File: src/rtl/mul_pkg.sv
// ---------------------------------------------------------------------------
// mul_pkg
// Shared definitions for the radix-4 Booth multiply sequencer.
//   state_e     : sequencer states (IDLE / RUN / DONE), 2-bit encoding
//   digit_e     : decoded Booth digit (0, +M, +2M, -M, -2M)
//   boothDecode : maps a 3-bit multiplier window {Q[2j+1], Q[2j], Q[2j-1]}
//                 onto its Booth digit
// ---------------------------------------------------------------------------
package mul_pkg;

    // Sequencer states. The encoding is fixed so that other blocks and
    // debug tooling can rely on the raw values.
    typedef enum logic [1:0] {
        S_IDLE = 2'd0,
        S_RUN  = 2'd1,
        S_DONE = 2'd2
    } state_e;

    // Booth digit codes.
    typedef enum logic [2:0] {
        DIG_0  = 3'd0,
        DIG_P1 = 3'd1,
        DIG_P2 = 3'd2,
        DIG_M1 = 3'd3,
        DIG_M2 = 3'd4
    } digit_e;

    // Radix-4 recoding of one overlapping 3-bit multiplier window.
    function automatic digit_e boothDecode(input logic [2:0] group);
        digit_e digit;
        case (group)
            3'b000, 3'b111: digit = DIG_0;
            3'b001, 3'b010: digit = DIG_P1;
            3'b011:         digit = DIG_P2;
            3'b100:         digit = DIG_M2;
            default:        digit = DIG_M1;
        endcase
        return digit;
    endfunction

endpackage

File: src/rtl/booth_digit_sel.sv
// ---------------------------------------------------------------------------
// booth_digit_sel
// Combinational Booth partial-product selector.
//   i_group : 3-bit multiplier window {Q[2j+1], Q[2j], Q[2j-1]}
//   i_m     : signed multiplicand M
//   o_pp    : signed WIDTH+2 bit partial product (0, +M, +2M, -M, -2M)
// ---------------------------------------------------------------------------
module booth_digit_sel
    import mul_pkg::*;
#(
    parameter int WIDTH = 32
) (
    input  logic [2:0]              i_group,
    input  logic [WIDTH-1:0]        i_m,
    output logic signed [WIDTH+1:0] o_pp
);

    logic signed [WIDTH+1:0] w_mExt;
    digit_e                  w_digit;

    // M is sign-extended by two bits before doubling or negating so that
    // +/-2M of the most negative M still fits without overflow.
    assign w_mExt  = {{2{i_m[WIDTH-1]}}, i_m};
    assign w_digit = boothDecode(i_group);

    // Select the partial product for this digit.
    always_comb begin
        o_pp = '0;
        case (w_digit)
            DIG_0:   o_pp = '0;
            DIG_P1:  o_pp = w_mExt;
            DIG_P2:  o_pp = w_mExt <<< 1;
            DIG_M1:  o_pp = -w_mExt;
            DIG_M2:  o_pp = -(w_mExt <<< 1);
            default: o_pp = '0;
        endcase
    end

endmodule

File: src/rtl/booth_mul_seq_ctrl.sv
// ---------------------------------------------------------------------------
// booth_mul_seq_ctrl
// Sequencer for a radix-4 Booth signed multiplier. Retires one Booth digit
// (two multiplier bits) per clock and returns the 2*WIDTH bit product with
// one-cycle HI/LO write enables. WIDTH must be even.
//   clock        : rising-edge clock
//   clear        : asynchronous active-high reset
//   start        : multiply request, only looked at in IDLE
//   flush        : synchronous abort while RUN
//   multiplicand : signed M, captured on the accepting edge
//   multiplier   : signed Q, captured on the accepting edge
//   busy         : high in RUN and DONE
//   done         : one-cycle result-valid pulse
//   hi_we, lo_we : copies of done, write enables for HI and LO
//   hi_out       : upper half of the last completed product
//   lo_out       : lower half of the last completed product
// ---------------------------------------------------------------------------
module booth_mul_seq_ctrl
    import mul_pkg::*;
#(
    parameter int WIDTH = 32
) (
    input  logic             clock,
    input  logic             clear,
    input  logic             start,
    input  logic             flush,
    input  logic [WIDTH-1:0] multiplicand,
    input  logic [WIDTH-1:0] multiplier,
    output logic             busy,
    output logic             done,
    output logic             hi_we,
    output logic             lo_we,
    output logic [WIDTH-1:0] hi_out,
    output logic [WIDTH-1:0] lo_out
);

    localparam int ITER   = WIDTH / 2;
    localparam int CNT_W  = (ITER > 1) ? $clog2(ITER) : 1;
    localparam int PROD_W = 2 * WIDTH;

    state_e                  r_state;
    state_e                  w_nextState;
    logic [CNT_W-1:0]        r_cnt;
    logic [WIDTH-1:0]        r_m;
    logic [WIDTH-1:0]        r_q;
    logic                    r_qPrev;
    logic [PROD_W-1:0]       r_acc;
    logic [PROD_W-1:0]       r_result;

    logic [2:0]              w_group;
    logic signed [WIDTH+1:0] w_pp;
    logic [PROD_W-1:0]       w_ppExt;
    logic [CNT_W:0]          w_shiftAmt;
    logic [PROD_W-1:0]       w_ppShift;
    logic [PROD_W-1:0]       w_accNext;
    logic                    w_lastDigit;

    // The low two bits of the shifting Q plus the bit shifted out last time
    // form the current Booth window; r_qPrev starts at 0 for Q[-1].
    assign w_group = {r_q[1], r_q[0], r_qPrev};

    booth_digit_sel #(
        .WIDTH (WIDTH)
    ) u_digitSel (
        .i_group (w_group),
        .i_m     (r_m),
        .o_pp    (w_pp)
    );

    // Sign-extend the partial product to full product width and weight it
    // by 4^j; the sum wraps modulo 2^(2*WIDTH), which is exactly the signed
    // product once all digits are in.
    assign w_ppExt     = PROD_W'(w_pp);
    assign w_shiftAmt  = {r_cnt, 1'b0};
    assign w_ppShift   = w_ppExt << w_shiftAmt;
    assign w_accNext   = r_acc + w_ppShift;
    assign w_lastDigit = (r_cnt == CNT_W'(ITER - 1));

    // State register.
    always_ff @(posedge clock or posedge clear) begin
        if (clear) begin
            r_state <= S_IDLE;
        end else begin
            r_state <= w_nextState;
        end
    end

    // Next-state logic. flush beats the final digit, so an aborted op never
    // reaches DONE; DONE always lasts exactly one cycle.
    always_comb begin
        w_nextState = r_state;
        case (r_state)
            S_IDLE: begin
                if (start) begin
                    w_nextState = S_RUN;
                end
            end
            S_RUN: begin
                if (flush) begin
                    w_nextState = S_IDLE;
                end else if (w_lastDigit) begin
                    w_nextState = S_DONE;
                end
            end
            S_DONE: begin
                w_nextState = S_IDLE;
            end
            default: begin
                w_nextState = S_IDLE;
            end
        endcase
    end

    // Status outputs decoded purely from the state.
    always_comb begin
        busy = 1'b0;
        done = 1'b0;
        case (r_state)
            S_RUN:   busy = 1'b1;
            S_DONE: begin
                busy = 1'b1;
                done = 1'b1;
            end
            default: begin
                busy = 1'b0;
                done = 1'b0;
            end
        endcase
    end

    assign hi_we  = done;
    assign lo_we  = done;
    assign hi_out = r_result[PROD_W-1:WIDTH];
    assign lo_out = r_result[WIDTH-1:0];

    // Datapath: operands are captured on the accepting edge, then every RUN
    // edge folds one digit into the accumulator and shifts Q right by two.
    // A flushed RUN cycle leaves everything untouched, including the result.
    always_ff @(posedge clock or posedge clear) begin
        if (clear) begin
            r_cnt    <= '0;
            r_m      <= '0;
            r_q      <= '0;
            r_qPrev  <= 1'b0;
            r_acc    <= '0;
            r_result <= '0;
        end else begin
            case (r_state)
                S_IDLE: begin
                    if (start) begin
                        r_m     <= multiplicand;
                        r_q     <= multiplier;
                        r_qPrev <= 1'b0;
                        r_acc   <= '0;
                        r_cnt   <= '0;
                    end
                end
                S_RUN: begin
                    if (!flush) begin
                        r_acc   <= w_accNext;
                        r_q     <= r_q >> 2;
                        r_qPrev <= r_q[1];
                        r_cnt   <= r_cnt + CNT_W'(1);
                        if (w_lastDigit) begin
                            r_result <= w_accNext;
                        end
                    end
                end
                default: begin
                end
            endcase
        end
    end

endmodule

File: config.mk
export PLATFORM = asap7
export DESIGN_NAME = booth_mul_seq_ctrl
export DESIGN_NICKNAME = d
export VERILOG_FILES = /design/src/rtl/mul_pkg.sv /design/src/rtl/booth_digit_sel.sv /design/src/rtl/booth_mul_seq_ctrl.sv
export SDC_FILE = /design/constraint.sdc
export NUM_CORES = 1
export LEC_CHECK = 0
export BUFFER_PORTS_ARGS = -buffer_cell BUFx2_ASAP7_75t_R
export CORE_ASPECT_RATIO = 1.75
export CORE_MARGIN = 0.75
export CORE_UTILIZATION = 30
export CORNER = TC
export DETAILED_ROUTE_END_ITERATION = 6
export HOLD_SLACK_MARGIN = 8.0
export SKIP_LAST_GASP = 1
export SLEW_MARGIN = 25
export SYNTH_ARGS = -nofsm -noshare
export SYNTH_HDL_FRONTEND = slang
export SYNTH_SLANG_ARGS = --single-unit
export TNS_END_PERCENT = 30
File: constraint.sdc
# times in ps, capacitances in fF
create_clock -name clock -period 1200 [get_ports clock]
set_clock_uncertainty 10 [all_clocks]
set_input_delay 120 -clock clock [delete_from_list [all_inputs] [get_ports clock]]
set_output_delay 120 -clock clock [all_outputs]
set_load 10 [all_outputs]
==> run summary, run 1 <==
Status = complete, no violations
Final Setup Violations = 0
Worst Max-Slew Pin Slew = 245 ps
Setup repair bufs after CTS = 0
CP Data Arrival Time = 979 ps
RSZ-0062 raised after global routing = false
Final Non-Filler Cells = 3,031
Pin count of the biggest net entering global routing = 85
Post-layout util = 33.1%
# H-tree levels = 4
FP Rows = 159
Synth area leader = DFFASRHQNx1
Final period util = 76.9%
Area growth syn-to-layout = 9.22%
Routed Antenna Nets = 0
CTS max path bufs = 2
DRT M2 WL = 3100 um
Clock Latency Late Sink = 80 ps
CP max FO = 24
Total CTS buffers = 17
Pleak = 254 nW
WS Path Type = reg -> reg
Setup WS pre-CTS = 299 ps
Peak supply drop = 1780 uV
Avg Cell Area, Syn = 0.129 um2
Synth cell types = 55
Core box area = 1060 um2
Post-DR vias/cell = 8.45
Clock share of power = 11.2%
Worst min-delay path category = reg -> reg
Routed length on M3 = 5460 um
GRT Util Overall = 9.83%
Die width = 26.2 um
Sequential area share after synthesis = 23.5%
Sequential share of power = 13.0%
CP startpoint kind = flop
First drt pass iteration count = 4
Die H = 44.7 um
Hold Path Stages = 1
Top_reg_cell synth = DFFASRHQNx1
Final hold violation count = 0
Slew Viols, Final = 0
Antenna Cells = 0
Num ports = 136
Placed cells = 2,996
Nets = 2,770
DR vias = 25,597
Synth Register Bits = 199
Setup slack after layout = 277 ps
Synth async-reset ratio = 100%
Worst R2R Setup Slack = 277 ps
Setup TNS after final layout = 0 ps
Drt drc = 0
CTS resizes = 0
Combinational group share of total power = 75.7%
Setup crit end kind = flop
Tmin final = 923 ps
Largest cells by area after synthesis = DFFASRHQNx1 (24%), XNOR2x2 (5.8%), OA21x2 (5.5%), NAND2x1 (5.3%), AO21x1 (4.0%)
Cell internal pwr = 0.00111 W
Clock sink count = 199
Routed wire length = 9700 um
CTS tree = done
Routed len/inst = 3.20 um
Worst EP required = 1256 ps
Worst hold slack = 46.1 ps
Relative slew slack = 23.5%
GPL Wtd Cong = 0.641
P_sw = 0.00112 W
Synth warn = 1
First-pass GRT wire length = 13,900 um
Hold Buf Count CTS = 0
DR iter-0 viols = 620
Most frequent cells after synthesis = DFFASRHQNx1 (199), NAND2x1 (196), INVx1 (184)
WL M4 = 507 um
Total power per unit cell area = 6350 nW/um2
Share of cells above drive strength 1 = 35.5%
Fmax = 1080 MHz
Top-area cell type share of the netlist area = 23.5%
Port Buffers = 135
Vias in the first global route = 22,703
Most frequent cell after synthesis = DFFASRHQNx1
Reg2Reg Depth = 16
Synthesized area = 321 um2
Post-Syn Instances = 2,486
Post-DP HPWL = 7930 um
Sw Share = 50.3%
Max_cap viols = 0
Congestion Overflow GR = 0
Starting Density = 30.3%
Die area = 1170 um2
Clock Tree Root = BUFx16f
CTS clk-pin slew, worst paths = 16 ps
## power groups by stage
stage	clock [W]	combinational, W	sequential [W]
finish	0.000250	0.00168	0.000290
detailed placement	0	0.00167	0.000293
global placement	0	0.00166	0.000293
floorplan	0	0.00146	0.000266
CTS	0.000254	0.00167	0.000290
global route	0.000261	0.00174	0.000294
## flip-flops by register name (all words and copies together), names as in the netlist
signal,flops
r_acc,64
r_cnt,4
r_m,32
r_q,32
r_qPrev,1
r_result,64
r_state,2
## layer usage
layer | vias up | share of wire [%] | global-route usage [%]
M6 | 0 | 0 | 0
M7 | - | 0 | 0
M2 | 14682 | 32 | 18.2
M1 | 9369 | - | -
M3 | 1282 | 56 | 22.9
M5 | 0 | 6.5 | 4.72
M4 | 264 | 5.2 | 1.47
## final timing paths
kind | end | startpoint
max in group asynchronous | r_acc[33] | clear
hold / removal | r_q[2] | r_q[2]
min in group asynchronous | r_q[18] | clear
setup / recovery | r_result[59] | r_m[0]
hold reg to reg | r_q[2] | r_q[2]
setup reg to reg | r_result[59] | r_m[0]
## metrics by stage
stage / total power [W] / cell area, um2
after floorplan: 0.00172 / 329
after global placement: 0.00196 / 338
after detailed placement: 0.00196 / 338
after CTS: 0.00221 / 349
after global routing: 0.00229 / 350
final: 0.00222 / 350
## layout by cell type, fill, tap and decap left out, types with 17 or more instances in the layout
cell	n
DFFASRHQNx1	199
TIEHIx1	199
NAND2x1	196
INVx1	180
OA21x2	173
AO21x1	147
BUFx2	135
AND2x2	133
XNOR2x2	116
AND3x1	110
OR3x1	106
AOI21x1	85
OR2x2	82
OA211x2	76
OAI21x1	69
AND4x1	63
NOR2x1	61
AO22x1	56
MAJx2	40
AO221x1	37
AO31x2	36
OR4x1	33
OA31x2	32
AOI211x1	29
NAND3x1	28
AO32x1	27
NOR3x1	25
AND5x1	24
OR5x1	19
AOI221x1	19
BUFx24	17
## final cells by class
cell class	instances	area, um2
Tap cell	318	9.27
Sequential cell	199	75.4
Clock buffer	17	7.32
Multi-Input combinational cell	1938	224
Timing Repair Buffer	160	12.9
Clock inverter	15	3.94
Tie cell	199	8.70
Fill cell	5183	709
Inverter	185	8.19
## kinds of logic after synthesis
kind of cell,after synthesis,synth area share [%]
buffers and inverters,348,6.47
AND/OR/NAND/NOR,889,26.4
XOR/XNOR,140,7.05
adder cells (fa/ha/maj),42,1.76
flip-flops,199,23.5
AO/OA/AOI/OAI,867,34.7
other,1,0.0136
## worst max-delay path, stage by stage, from the launching register on
cell and delay [ps]:
DFFASRHQNx1 111, AND4x2 101, AND4x1 118, NAND3x1 31, XNOR2x2 36, AOI221x1 51
AO32x1 73, OA31x2 36, AND2x2 29, XNOR2x1 39, OR4x1 62, OR4x1 43
INVx1 10, AO221x1 52, AO21x1 29, XNOR2x2 36, OA21x2 23
Power figures use the tool's default switching activity.
==> run 2: changes to the inputs <==
==> constraint.sdc (replaced) <==
# times in ps, capacitances in fF
create_clock -name clock -period 780 [get_ports clock]
set_clock_uncertainty 10 [all_clocks]
set_input_delay 78 -clock clock [delete_from_list [all_inputs] [get_ports clock]]
set_output_delay 78 -clock clock [all_outputs]
set_load 10 [all_outputs]
==> run 2 against run 1 <==
Setup slack got worse by 260 ps. Via count rose by 2.9%. Sequential cell count unchanged. Utilization increased by 1.3 points. Largest power group unchanged. Cell count increased by 4.9%. Non-clock buffer count increased by 148. Clock-buffer cell count increased by 1. Sequential power increased by 45%. Register-to-register slack got worse by 260 ps. Clock power rose by 56%.
==> run summary, run 2 (synthesis gave the netlist of run 1 again) <==
Post-DP HPWL = 8250 um (+4.1%)
Sw Share = 48.9% (-1.4 points)
Routed len/inst = 3.13 um (-2.2%)
Total CTS buffers = 17 (unchanged)
RSZ-0062 raised after global routing = false
Final Setup Violations = 0 (unchanged)
Clock share of power = 10.9% (-0.3 points)
Worst hold slack = 18.4 ps (-27.7 ps)
Worst Max-Slew Pin Slew = 208 ps (-36.3 ps)
First-pass GRT wire length = 14,300 um (+2.3%)
Die H = 44.7 um (unchanged)
CP max FO = 10 (-58%)
Cells along the critical path = AND4x2 -> BUFx3 -> AND4x1 -> AO21x1 -> NAND2x1 -> AND2x2 -> AO21x1 -> AO221x1 -> NOR2x1 -> XNOR2x2 -> OR4x1 -> OR4x1 -> INVx1 -> AO221x1 -> AO21x1 -> XNOR2x2 -> OA21x2
Num ports = 136 (unchanged)
DR vias = 26,343 (+2.9%)
Post-DR vias/cell = 8.29 (-1.9%)
P_sw = 0.00175 W (+57%)
GRT Util Overall = 10.1% (+0.25 points)
Sequential share of power = 11.8% (-1.2 points)
CP max stage cell = AND4x1
Drt drc = 0 (unchanged)
Congestion Overflow GR = 0 (unchanged)
Peak supply drop = 2620 uV (+47%)
Worst min-delay path category = in -> reg
Pleak = 275 nW (+8.4%)
Crit path top cell by count = AO21x1
Die area = 1170 um2 (unchanged)
CP Data Arrival Time = 821 ps (-158 ps)
Vias in the first global route = 23,461 (+3.3%)
Port Buffers = 135 (unchanged)
Share of cells above drive strength 1 = 38.9% (+3.4 points)
Routed wire length = 9940 um (+2.5%)
Area growth syn-to-layout = 13.5%
Core box area = 1060 um2 (unchanged)
Worst R2R Setup Slack = 12 ps (-265 ps)
CP startpoint kind = flop
GPL Wtd Cong = 0.674 (+5.1%)
Reg2Reg Depth = 17 (+1)
Status = complete, no violations
Cell internal pwr = 0.00183 W (+65%)
Crit. Startpoint = r_m[3]
CP Capture Point = r_result[59]
WS Path Type = reg -> reg
Die width = 26.2 um (unchanged)
First drt pass iteration count = 4 (unchanged)
Commonest non-fill, non-tap cells in the layout = DFFASRHQNx1 (199), TIEHIx1 (199), NAND2x1 (195), INVx1 (180), OA21x2 (173)
Worst r2r src = r_m[3]
Nets = 2,918 (+5.3%)
FF-to-FF End = r_result[59]
Worst EP required = 833 ps (-423 ps)
DR iter-0 viols = 652 (+5.2%)
Tmin final = 768 ps (-155 ps)
Largest regs = r_acc (64), r_result (64)
Antenna Cells = 0 (unchanged)
Clock Latency Late Sink = 87 ps (+7 ps)
Setup crit end kind = flop
Total power per unit cell area = 9830 nW/um2 (+55%)
Max_cap viols = 0 (unchanged)
Combinational group share of total power = 77.3% (+1.6 points)
Final hold violation count = 0 (unchanged)
Setup TNS after final layout = 0 ps (unchanged)
Clock sink count = 199 (unchanged)
Slew Viols, Final = 0 (unchanged)
CTS tree = done
Fmax = 1300 MHz (+20%)
CTS max path bufs = 2 (unchanged)
CTS clk-pin slew, worst paths = 17 ps (about the same)
Clock Tree Root = BUFx16f
Final period util = 98.4% (+22 points)
Pin count of the biggest net entering global routing = 78 (-8.2%)
FP Rows = 159 (unchanged)
# H-tree levels = 4 (unchanged)
Starting Density = 30.3% (unchanged)
CP peak stage delay = 70 ps (-48 ps)
Routed Antenna Nets = 0 (unchanged)
Relative slew slack = 34.9% (+11 points)
[run 2: cell count changes in the layout (fill, tap and decap cells not counted), sizes merged]
cell     change
BUF        +149
CKINVDC      +1
INV          -2
[run 2: timing repair]
item,CTS,global route
endpoints found under the hold margin,27,4
gates resized for setup,0,3
endpoints found under the setup margin,0,26
hold buffers,5,4
setup buffers,0,5
[run 2: area by class of cell]
class                      count  area, um2
tie                          199       8.70
timing repair buffer         308       26.4
fill                        5183        695
clock inverter                14       4.01
sequential                   199       75.4
clock buffer                  18       7.52
inverter                     185       8.19
multi-input combinational   1938        225
tap                          318       9.27
[run 2: worst min path at each step]
| stage | start | to | slack [ps] | depth (start not counted) |
|---|---|---|---|---|
| 2_1_floorplan | r_q[10] | r_q[10] | 45 | 1 |
| 3_3_place_gp | r_q[27] | r_q[27] | 47 | 1 |
| 3_5_place_dp | r_q[24] | r_q[24] | 47 | 1 |
| 4_1_cts | multiplicand[0] | r_m[0] | 8 | 2 |
| 5_1_grt | multiplicand[15] | r_m[15] | 14 | 3 |
| 6_report | multiplicand[12] | r_m[12] | 18 | 3 |
[run 2: critical path, delay by kind of cell (launching register included)]
| family | cells | cell delay, ps |
|---|---|---|
| AO/OA/AOI/OAI | 6 | 222 |
| XOR/XNOR | 2 | 77 |
| buffers and inverters | 2 | 42 |
| flip-flops | 1 | 59 |
| AND/OR/NAND/NOR | 7 | 323 |
[run 2: metal layers]
metal | wire, um | global-route usage, % | vias up
M5 | 611 | 4.61 | 8
M6 | 0 | 0 | 8
M2 | 3090 | 18.1 | 14923
M4 | 526 | 1.51 | 310
M7 | 33 | 0.263 | -
M1 | - | - | 9665
M3 | 5680 | 23.9 | 1429
[run 2: power by group through the flow]
| stage | sequential [W] | clock, W | combinational [W] |
|---|---|---|---|
| after floorplan | 0.000410 | 0 | 0.00224 |
| after global placement | 0.000428 | 0 | 0.00273 |
| after detailed placement | 0.000427 | 0 | 0.00274 |
| after CTS | 0.000423 | 0.000396 | 0.00274 |
| after global routing | 0.000426 | 0.000407 | 0.00286 |
| final | 0.000421 | 0.000390 | 0.00277 |
[run 2: through the flow]
| step | std cells | setup WS (ps) | utilization (%) | area [um2] | power (W) |
|---|---|---|---|---|---|
| 2_1_floorplan | 2684 | 44.2 | - | 329 | 0.00265 |
| 3_3_place_gp | 3131 | 24.3 | 33.1 | 351 | 0.00316 |
| 3_5_place_dp | 3133 | 22.5 | 33.2 | 351 | 0.00317 |
| 4_1_cts | 3170 | 18.3 | 34.3 | 363 | 0.00356 |
| 5_1_grt | 3179 | 2.01 | 34.4 | 364 | 0.00369 |
| 6_report | 3179 | 12.1 | 34.4 | 364 | 0.00358 |
==> run 3: changes to the inputs <==
--- a/config.mk
+++ b/config.mk
@@ -6,12 +6,15 @@
 export NUM_CORES = 1
 export LEC_CHECK = 0
 export BUFFER_PORTS_ARGS = -buffer_cell BUFx2_ASAP7_75t_R
+export CELL_PAD_IN_SITES_DETAIL_PLACEMENT = 0
+export CELL_PAD_IN_SITES_GLOBAL_PLACEMENT = 1
 export CORE_ASPECT_RATIO = 1.75
 export CORE_MARGIN = 0.75
 export CORE_UTILIZATION = 30
 export CORNER = TC
 export DETAILED_ROUTE_END_ITERATION = 6
 export HOLD_SLACK_MARGIN = 8.0
+export PLACE_DENSITY_LB_ADDON = 0.1
 export SKIP_LAST_GASP = 1
 export SLEW_MARGIN = 25
 export SYNTH_ARGS = -nofsm -noshare
==> run 3 against run 2 <==
Critical path type unchanged. Combinational power about the same. Die area unchanged. Utilization decreased by 0.38 points. Sequential cell count unchanged. Total power decreased by 0.83%. Register-to-register slack got worse by 2 ps. Largest cell class unchanged. First-iteration DRC count decreased by 17%. Worst hold slack got worse by 4.4 ps. Sequential power about the same. Via count about the same. Critical endpoint is now r_acc[46].
==> run summary, run 3 (synthesis gave the netlist of run 1 again) <==
Nets = 2,888 (-1.0%)
Post-DR vias/cell = 8.37 (+1.0%)
WL M4 = 519 um (-1.3%)
Setup crit end kind = flop
CTS tree = done
Peak supply drop = 2680 uV (+2.3%)
Pin count of the biggest net entering global routing = 84 (+7.7%)
Worst Max-Slew Pin Slew = 214 ps (+5.93 ps)
WS Path Type = reg -> reg
Commonest non-fill, non-tap cells in the layout = DFFASRHQNx1 (199), TIEHIx1 (199), NAND2x1 (196), INVx1 (179), OA21x2 (173)
RSZ-0062 raised after global routing = true
Congestion Overflow GR = 0 (unchanged)
CP Data Arrival Time = 808 ps (-13 ps)
Share of cells above drive strength 1 = 38.2% (-0.68 points)
Crit path top cell by count = OA21x2
DRT M2 WL = 3650 um (+18%)
# H-tree levels = 4 (unchanged)
Vias in the first global route = 23,682 (+0.94%)
Relative slew slack = 33.0% (-1.9 points)
Final Setup Violations = 0 (unchanged)
Post-layout util = 34.0% (-0.38 points)
Drt drc = 0 (unchanged)
Max_cap viols = 0 (unchanged)
Cells along the critical path = AND4x1 -> AND4x1 -> BUFx6f -> NAND3x1 -> XNOR2x2 -> AOI221x1 -> AO32x1 -> OA21x2 -> OA21x2 -> OR5x1 -> OR3x1 -> OA21x2 -> OA21x2 -> OA21x2 -> XOR2x2 -> AO21x1 -> OA21x2
Die area = 1170 um2 (unchanged)
Routed length on M3 = 6500 um (+15%)
Starting Density = 30.3% (unchanged)
Total CTS buffers = 17 (unchanged)
DR iter-0 viols = 540 (-17%)
Area growth syn-to-layout = 12.3%
CTS clk-pin slew, worst paths = 16 ps (about the same)
CP top delay family = compound AO/OA/AOI/OAI gates
Post-DP HPWL = 9320 um (+13%)
Clock sink count = 199 (unchanged)
Die width = 26.2 um (unchanged)
DR vias = 26,366 (+0.087%)
CP max FO = 16 (+6)
Routed Antenna Nets = 0 (unchanged)
Final hold violation count = 0 (unchanged)
CTS resizes = 0 (unchanged)
Worst min-delay path category = in -> reg
GRT Util Overall = 11.5% (+1.4 points)
Routed wire length = 11,300 um (+13%)
Routed len/inst = 3.58 um (+15%)
GPL Wtd Cong = 0.637 (-5.5%)
First drt pass iteration count = 4 (unchanged)
Pleak = 270 nW (-1.9%)
Num ports = 136 (unchanged)
CTS max path bufs = 2 (unchanged)
Worst EP required = 818 ps (-16 ps)
Core box area = 1060 um2 (unchanged)
Clock Tree Root = BUFx16f
CP startpoint kind = flop
FP Rows = 159 (unchanged)
Fmax = 1300 MHz (-0.29%)
Tmin final = 770 ps (+2.26 ps)
Buf/Inv on CP = 1 (-1)
Port Buffers = 135 (unchanged)
Total power per unit cell area = 9860 nW/um2 (+0.28%)
Largest regs = r_acc (64), r_result (64)
CP peak stage delay = 73 ps (+4 ps)
Final period util = 98.7% (+0.29 points)
First-pass GRT wire length = 15,800 um (+11%)
CP max stage cell = AO32x1
Antenna Cells = 0 (unchanged)
Die H = 44.7 um (unchanged)
Worst hold slack = 14.0 ps (-4.40 ps)
Status = complete, no violations
Slew Viols, Final = 0 (unchanged)
Clock Latency Late Sink = 81 ps (-6 ps)
run 3: cell types whose count changed in the layout (fill, tap and decap cells not counted), sizes merged:
cell and change:
BUF -28, CKINVDC -6, INV +4
run 3: metal layers:
| metal | part of all wire (%) | GRT usage, % | vias up |
|---|---|---|---|
| M1 | - | - | 9604 |
| M2 | 32 | 20.9 | 15359 |
| M5 | 5.3 | 4.44 | 2 |
| M4 | 4.6 | 1.87 | 201 |
| M3 | 58 | 27.7 | 1196 |
| M7 | 0.035 | 0 | - |
| M6 | 0 | 0 | 4 |
run 3: stage by stage:
stage               cell area [um2]  std cells  TNS [ps]  total power (W)  setup slack, ps
floorplan                       329       2684         0          0.00265             44.2
global placement                347       3097         0          0.00315             21.4
detailed placement              348       3099         0          0.00316             15.1
CTS                             359       3144         0          0.00355             23.5
global route                    360       3149     -1.10          0.00368           -0.551
finish                          360       3149         0          0.00355             9.86
run 3: final cells by class:
type                            count  area (um2)
Clock buffer                       20        7.77
Clock inverter                     12        2.46
Fill cell                        5202         699
Inverter                          185        8.21
Multi-Input combinational cell   1938         224
Sequential cell                   199        75.4
Tap cell                          318        9.27
Tie cell                          199        8.70
Timing Repair Buffer              278        23.7
run 3: path summary, 6_finish.rpt:
path | start | endpoint | slack, ps | cells after the start
worst max-delay path | r_m[6] | r_acc[46] | 10 | 17
worst min-delay path | multiplicand[14] | r_m[14] | 14 | 2
worst max register to register | r_m[6] | r_acc[46] | 10 | 17
worst min register to register | r_q[3] | r_q[3] | 46 | 1
max in group asynchronous | clear | r_result[39] | 551 | 5
min in group asynchronous | clear | r_q[19] | 14 | 3
run 3: report_power, final:
| group | total, W | internal, W | switching (W) |
|---|---|---|---|
| clock network | 0.000386 | 0.000237 | 0.000150 |
| logic | 0.00274 | 0.00119 | 0.00155 |
| registers | 0.000424 | 0.000344 | 0.0000801 |
run 3: repair_timing:
item / 4_1_cts / 5_1_grt
setup buffers: 0 / 3
endpoints found under the hold margin: 43 / 0
endpoints found under the setup margin: 0 / 8
hold buffers: 13 / 0
